<file path="src/rtl/ifetch_stage.sv">
// ifetch_stage: instruction fetch stage and IF/ID register.
// PC, imem req/ack, redirect resolution, one-entry skid.
//
// Ports:
//   clk, rst_n            clock, synchronous active-low reset
//   imem_req/addr         fetch request and word address
//   imem_ack/rdata        request done, fetched word
//   id_stall              decode hazard stall (IF/ID holds)
//   id_jump_type          00 seq, 01 cond, 10 jump rel, 11 jump reg
//   id_branch_cond        0 BEQZ, 1 BNEZ
//   id_cond_zero          condition operand is zero
//   id_imm                sign-extended offset of ID instr
//   id_reg_target         register target for type 11
//   if_id_valid/instr     IF/ID contents
//   if_id_pc_plus4        address of IF/ID instr + 4
//   op_code, function_o   instr[31:26], instr[5:0]
//   (function_o: "function" is a reserved word)
module ifetch_stage #(
  parameter logic [31:0] RESET_PC  = 32'h0000_0000,
  parameter logic [31:0] NOP_INSTR = 32'h5400_0000
) (
  input  logic        clk,
  input  logic        rst_n,
  output logic        imem_req,
  output logic [31:0] imem_addr,
  input  logic        imem_ack,
  input  logic [31:0] imem_rdata,
  input  logic        id_stall,
  input  logic [1:0]  id_jump_type,
  input  logic        id_branch_cond,
  input  logic        id_cond_zero,
  input  logic [31:0] id_imm,
  input  logic [31:0] id_reg_target,
  output logic        if_id_valid,
  output logic [31:0] if_id_instr,
  output logic [31:0] if_id_pc_plus4,
  output logic [5:0]  op_code,
  output logic [5:0]  function_o
);

  typedef enum logic [1:0] {
    FETCH,
    HELD,
    DISCARD
  } state_e;

  state_e      state_q, state_d;
  logic [31:0] pc_q, pc_d;
  logic [31:0] fa_q, fa_d;
  logic [31:0] sk_instr_q, sk_instr_d;
  logic [31:0] sk_pc4_q, sk_pc4_d;
  logic        valid_q, valid_d;
  logic [31:0] instr_q, instr_d;
  logic [31:0] pc4_q, pc4_d;

  logic        taken;
  logic        redir;
  logic [31:0] tgt_raw;
  logic [31:0] target;
  logic [31:0] pc_inc;

  always_comb begin
    unique case (id_jump_type)
      2'b01:        taken = id_cond_zero ^ id_branch_cond;
      2'b10, 2'b11: taken = 1'b1;
      default:      taken = 1'b0;
    endcase
  end

  // Only a real, non-stalled ID instruction may redirect.
  assign redir   = valid_q & ~id_stall & taken;
  assign tgt_raw = (id_jump_type == 2'b11) ? id_reg_target
                                           : pc4_q + id_imm;
  assign target  = {tgt_raw[31:2], 2'b00};
  assign pc_inc  = pc_q + 32'd4;

  // Gated by rst_n so no request leaks out while reset is held.
  assign imem_req  = rst_n & (state_q != HELD);
  // DISCARD keeps presenting the abandoned address until its ack.
  assign imem_addr = (state_q == DISCARD) ? fa_q : pc_q;

  assign if_id_valid    = valid_q;
  assign if_id_instr    = instr_q;
  assign if_id_pc_plus4 = pc4_q;
  assign op_code        = instr_q[31:26];
  assign function_o     = instr_q[5:0];

  always_comb begin
    state_d    = state_q;
    pc_d       = pc_q;
    fa_d       = fa_q;
    sk_instr_d = sk_instr_q;
    sk_pc4_d   = sk_pc4_q;
    valid_d    = valid_q;
    instr_d    = instr_q;
    pc4_d      = pc4_q;
    unique case (state_q)
      FETCH: begin
        if (imem_ack) begin
          if (redir) begin
            valid_d = 1'b0;
            instr_d = NOP_INSTR;
            pc_d    = target;
          end else if (id_stall) begin
            sk_instr_d = imem_rdata;
            sk_pc4_d   = pc_inc;
            pc_d       = pc_inc;
            state_d    = HELD;
          end else begin
            valid_d = 1'b1;
            instr_d = imem_rdata;
            pc4_d   = pc_inc;
            pc_d    = pc_inc;
          end
        end else if (redir) begin
          valid_d = 1'b0;
          instr_d = NOP_INSTR;
          fa_d    = pc_q;
          pc_d    = target;
          state_d = DISCARD;
        end else if (!id_stall) begin
          valid_d = 1'b0;
          instr_d = NOP_INSTR;
        end
      end
      HELD: begin
        if (!id_stall) begin
          state_d = FETCH;
          if (redir) begin
            valid_d = 1'b0;
            instr_d = NOP_INSTR;
            pc_d    = target;
          end else begin
            valid_d = 1'b1;
            instr_d = sk_instr_q;
            pc4_d   = sk_pc4_q;
          end
        end
      end
      DISCARD: begin
        valid_d = 1'b0;
        instr_d = NOP_INSTR;
        if (imem_ack) state_d = FETCH;
      end
      default: state_d = FETCH;
    endcase
  end

  always_ff @(posedge clk) begin
    if (!rst_n) begin
      state_q    <= FETCH;
      pc_q       <= RESET_PC;
      fa_q       <= RESET_PC;
      sk_instr_q <= NOP_INSTR;
      sk_pc4_q   <= 32'd0;
      valid_q    <= 1'b0;
      instr_q    <= NOP_INSTR;
      pc4_q      <= 32'd0;
    end else begin
      state_q    <= state_d;
      pc_q       <= pc_d;
      fa_q       <= fa_d;
      sk_instr_q <= sk_instr_d;
      sk_pc4_q   <= sk_pc4_d;
      valid_q    <= valid_d;
      instr_q    <= instr_d;
      pc4_q      <= pc4_d;
    end
  end

endmodule
</file>
<file path="config.mk">
export PLATFORM = asap7
export DESIGN_NAME = ifetch_stage
export DESIGN_NICKNAME = d
export VERILOG_FILES = /design/src/rtl/ifetch_stage.sv
export SDC_FILE = /design/constraint.sdc
export NUM_CORES = 1
export LEC_CHECK = 0
export BUFFER_PORTS_ARGS = -buffer_cell BUFx3_ASAP7_75t_R
export CAP_MARGIN = 5
export CORE_UTILIZATION = 55
export CORNER = BC
export DETAILED_ROUTE_END_ITERATION = 7
export PLACE_DENSITY_LB_ADDON = 0.08
export SYNTH_ARGS = -nofsm -noshare
export SYNTH_HDL_FRONTEND = slang
export SYNTH_SLANG_ARGS = --single-unit
</file>
<file path="constraint.sdc">
# times in ps, capacitances in fF
create_clock -name clk -period 570 [get_ports clk]
set_input_delay 142.5 -clock clk [delete_from_list [all_inputs] [get_ports clk]]
set_output_delay 142.5 -clock clk [all_outputs]
set_load 1 [all_outputs]
</file>
==> metrics <==
Synth Flop Type=DFFHQNx1; cell mode on critical path=BUFx3; Post-CTS Hold Buffers=0; Syn. warnings=1; first-pass GRT wire length=5990 microns; Peak Freq=2.32 GHz; # fillers=1694; status=finished clean; register bit total from synthesis=195; register clock-pin slew on the reported worst setup and hold paths=14 ps; FF-to-FF End=if_id_pc_plus4[27]$_SDFFE_PN0P_; Chip Height=19.7 microns; drt first pass iters=4; Bufs and invs on worst path=3; final core occ=62.7%; leak pwr=131 nW; # resized after CTS=0; FFs w/ async S/R, synth=0%; DP Area=188 sq um; Setup CP Type=reg2out; Initial Utilization=55.8%; DRC Markers=0; CP delay by family, top=buffers and inverters; Finished Cell Area=194 sq um; largest family of logic cells by synthesized area=compound AO/OA/AOI/OAI gates; hold endpoint=sk_instr_q[30]$_SDFFE_PN1P_; Hold Path Cell Cnt=2; WP data arrival=289 ps; CTS H-tree depth=4; XOR/XNOR Fraction of Synth Area=7.63%; post-synthesis adder-cell area fraction=0.835%; Final Wtd Congestion=0.567; Clock Skew=5.42 ps; Max Slew Vio Count=0; CTS tree=done; Sink Count=195; Area Growth Syn to Fin=12.5%; Die ar.=389 sq um; core area=310 sq um; Worst VDD drop=2.89 mV; largest net degree at the start of global routing=129; pre-CTS setup slack=98.4 ps; initial DRC count=463; sequential fraction of the synthesis area=32.9%; post-CTS setup repair buffer count=0; CP Capture Type=primary output; Syn Nets=1486; Critical Path, Cell by Cell=BUFx3 -> NAND2x1 -> BUFx6f -> AOI21x1 -> BUFx3; max-cap violations=0; Die Width=19.7 microns; final-report hold violation count=0; Worst slew margin=12.2%; Mapped Cells=1382; Hold WC Path Type=reg2reg; RSZ-0062 raised after global routing=false; R2R Setup Slk=181 ps; hold path startpoint=sk_instr_q[30]$_SDFFE_PN1P_; Final period util=75.8%; Final Net Count=1616; post-synthesis simple-gate area fraction=19.0%; r2r startpoint=state_q[0]$_SDFFE_PN0P_; Final setup viols=0; CP max-delay cell=NAND2x1; Synth cell types=36; Worst EP required=428 ps; PwrDens=7580 nW/um^2; Final min period=432 ps; HPWL Detailed=2810 microns; crit path setup slack, layout=138 ps; R2R cell count=7; GRT Total Usage=11.9%; vias per cell=8.01; vias=13200; fraction of layout cells with a size suffix above 1=43.9%; Ports=214; compound-cell area share of the yosys netlist=31.2%; Ant. Diodes=0; Final TNS setup=0 ps; CP startpoint kind=flip-flop; Skew-Pair Late Insertion Delay=65 ps; Wirelength per Cell=2.37 microns; CP max FO=37; # rows=65; total CTS buffers=17; vias in the first global route=11800; syn_area_per_cell=0.125 sq um; DRT antenna net count=0; measured slew at the worst slew-check pin=281 ps; worst stage delay on the critical path=79 ps; root buffer cell=BUFx4; I/O Buffers=211; Mapped Area=173 sq um; drt total wl=3910 microns; maximum clock insertion buffer count=2; total congestion overflow=0
[registers in the layout, indices dropped and copies added (netlist names)]
register and count:
fa_q 32, if_id_instr 32, if_id_pc_plus4 32, pc_q 32, sk_instr_q 32, sk_pc4_q 32, state_q 2, if_id_valid 1
[worst reg2reg max path, stage by stage, from the launching register on]
cell and delay, ps:
DFFHQNx1 36, BUFx3 38, NAND2x1 67, BUFx6f 45
AND2x2 48, OAI21x1 47, BUFx3 48, OA211x2 51
[per-stage QoR]
| stage | std cells | hold WS, ps | power [mW] |
|---|---|---|---|
| 5_1_grt | 1652 | 48.4 | 1.50 |
| 3_3_place_gp | 1623 | 46.5 | 0.992 |
| 6_report | 1652 | 47.4 | 1.47 |
| 4_1_cts | 1652 | 47.2 | 1.47 |
| 2_1_floorplan | 1382 | 45.5 | 0.904 |
| 3_5_place_dp | 1623 | 46.8 | 0.994 |
[synth_stat cells (2+ instances only)]
cell	count	area share, %
AOI21x1	47	3.2
AND4x1	5	0.30
AO211x2	2	0.27
OR2x2	20	1.0
OA21x2	30	1.8
INVx1	149	3.8
OR3x1	16	0.81
OA22x2	2	0.17
XNOR2x1	2	0.20
AND2x2	57	2.9
NOR3x1	2	0.19
NOR2x1	43	2.2
MAJx2	11	0.84
DFFHQNx1	195	33
XOR2x2	18	1.7
AO221x1	60	5.1
AO21x1	93	4.7
OR5x1	4	0.27
OA211x2	207	14
AO22x1	3	0.23
AND3x1	57	2.9
BUFx2	110	4.6
OA31x2	2	0.25
OAI21x1	8	0.54
NAND2x1	145	7.3
XNOR2x2	62	5.8
AOI22x1	2	0.17
AO32x1	8	0.54
OR4x1	15	0.89
[worst max path at each step]
stage | cells past startpoint | slack [ps] | endpoint | start
5_1_grt | 5 | 129 | imem_addr[9] | state_q[0]$_SDFFE_PN0P_
3_3_place_gp | 9 | 99 | if_id_pc_plus4[25]$_SDFFE_PN0P_ | id_branch_cond
3_5_place_dp | 9 | 98 | if_id_pc_plus4[28]$_SDFFE_PN0P_ | id_branch_cond
6_report | 5 | 138 | imem_addr[9] | state_q[0]$_SDFFE_PN0P_
2_1_floorplan | 10 | 191 | pc_q[29]$_SDFFE_PN0P_ | id_imm[5]
4_1_cts | 5 | 137 | imem_addr[13] | state_q[0]$_SDFFE_PN0P_
[layer usage]
| metal | routed length [microns] | vias to the layer above | global-route usage, % | part of all wire, % |
|---|---|---|---|---|
| M5 | 91 | 0 | 2.13 | 2.3 |
| M2 | 1640 | 7164 | 30.8 | 42 |
| M3 | 1740 | 836 | 21.7 | 45 |
| M6 | 0 | 0 | 0 | 0 |
| M1 | - | 5119 | - | - |
| M4 | 432 | 113 | 3.37 | 11 |
| M7 | 0 | - | 0 | 0 |
[layout by cell type, fill, tap and decap left out, types with 3 or more instances in the layout]
master,n
BUFx3,219
OA211x2,207
DFFHQNx1,195
INVx1,149
NAND2x1,144
AO21x1,93
XNOR2x2,62
AO221x1,60
AND3x1,57
AND2x2,57
AOI21x1,47
NOR2x1,43
OA21x2,30
OR2x2,20
XOR2x2,18
BUFx10,16
OR3x1,15
OR4x1,14
MAJx2,11
OAI21x1,8
AO32x1,8
AND4x1,5
BUFx24,5
OR5x1,4
AO22x1,3
BUFx6f,3
[where the power goes]
| part | internal [mW] | switching (mW) |
|---|---|---|
| Combinational | 0.214 | 0.170 |
| Sequential | 0.562 | 0.0331 |
| Clock | 0.298 | 0.194 |
| Total | 1.07 | 0.397 |
[area by class of cell]
class                      instances  area (sq um)  area share, %
clock buffer                      26          5.93           3.05
clock inverter                     3         0.248          0.128
inverter                         149          6.52           3.35
multi-input combinational        927           101           52.2
sequential                       195          56.9           29.3
tap                              130          3.79           1.95
timing repair buffer             222          19.6           10.1
[cells by family (layout without fill, tap and decap cells)]
kind of cell / Yosys count / in the layout
compound gates: 467 / 467
simple gates: 367 / 367
buf+inv: 260 / 400
flops: 195 / 195
xor+xnor: 82 / 82
fa+ha+maj: 11 / 11
Note: power is estimated with default switching activity, not from simulation.
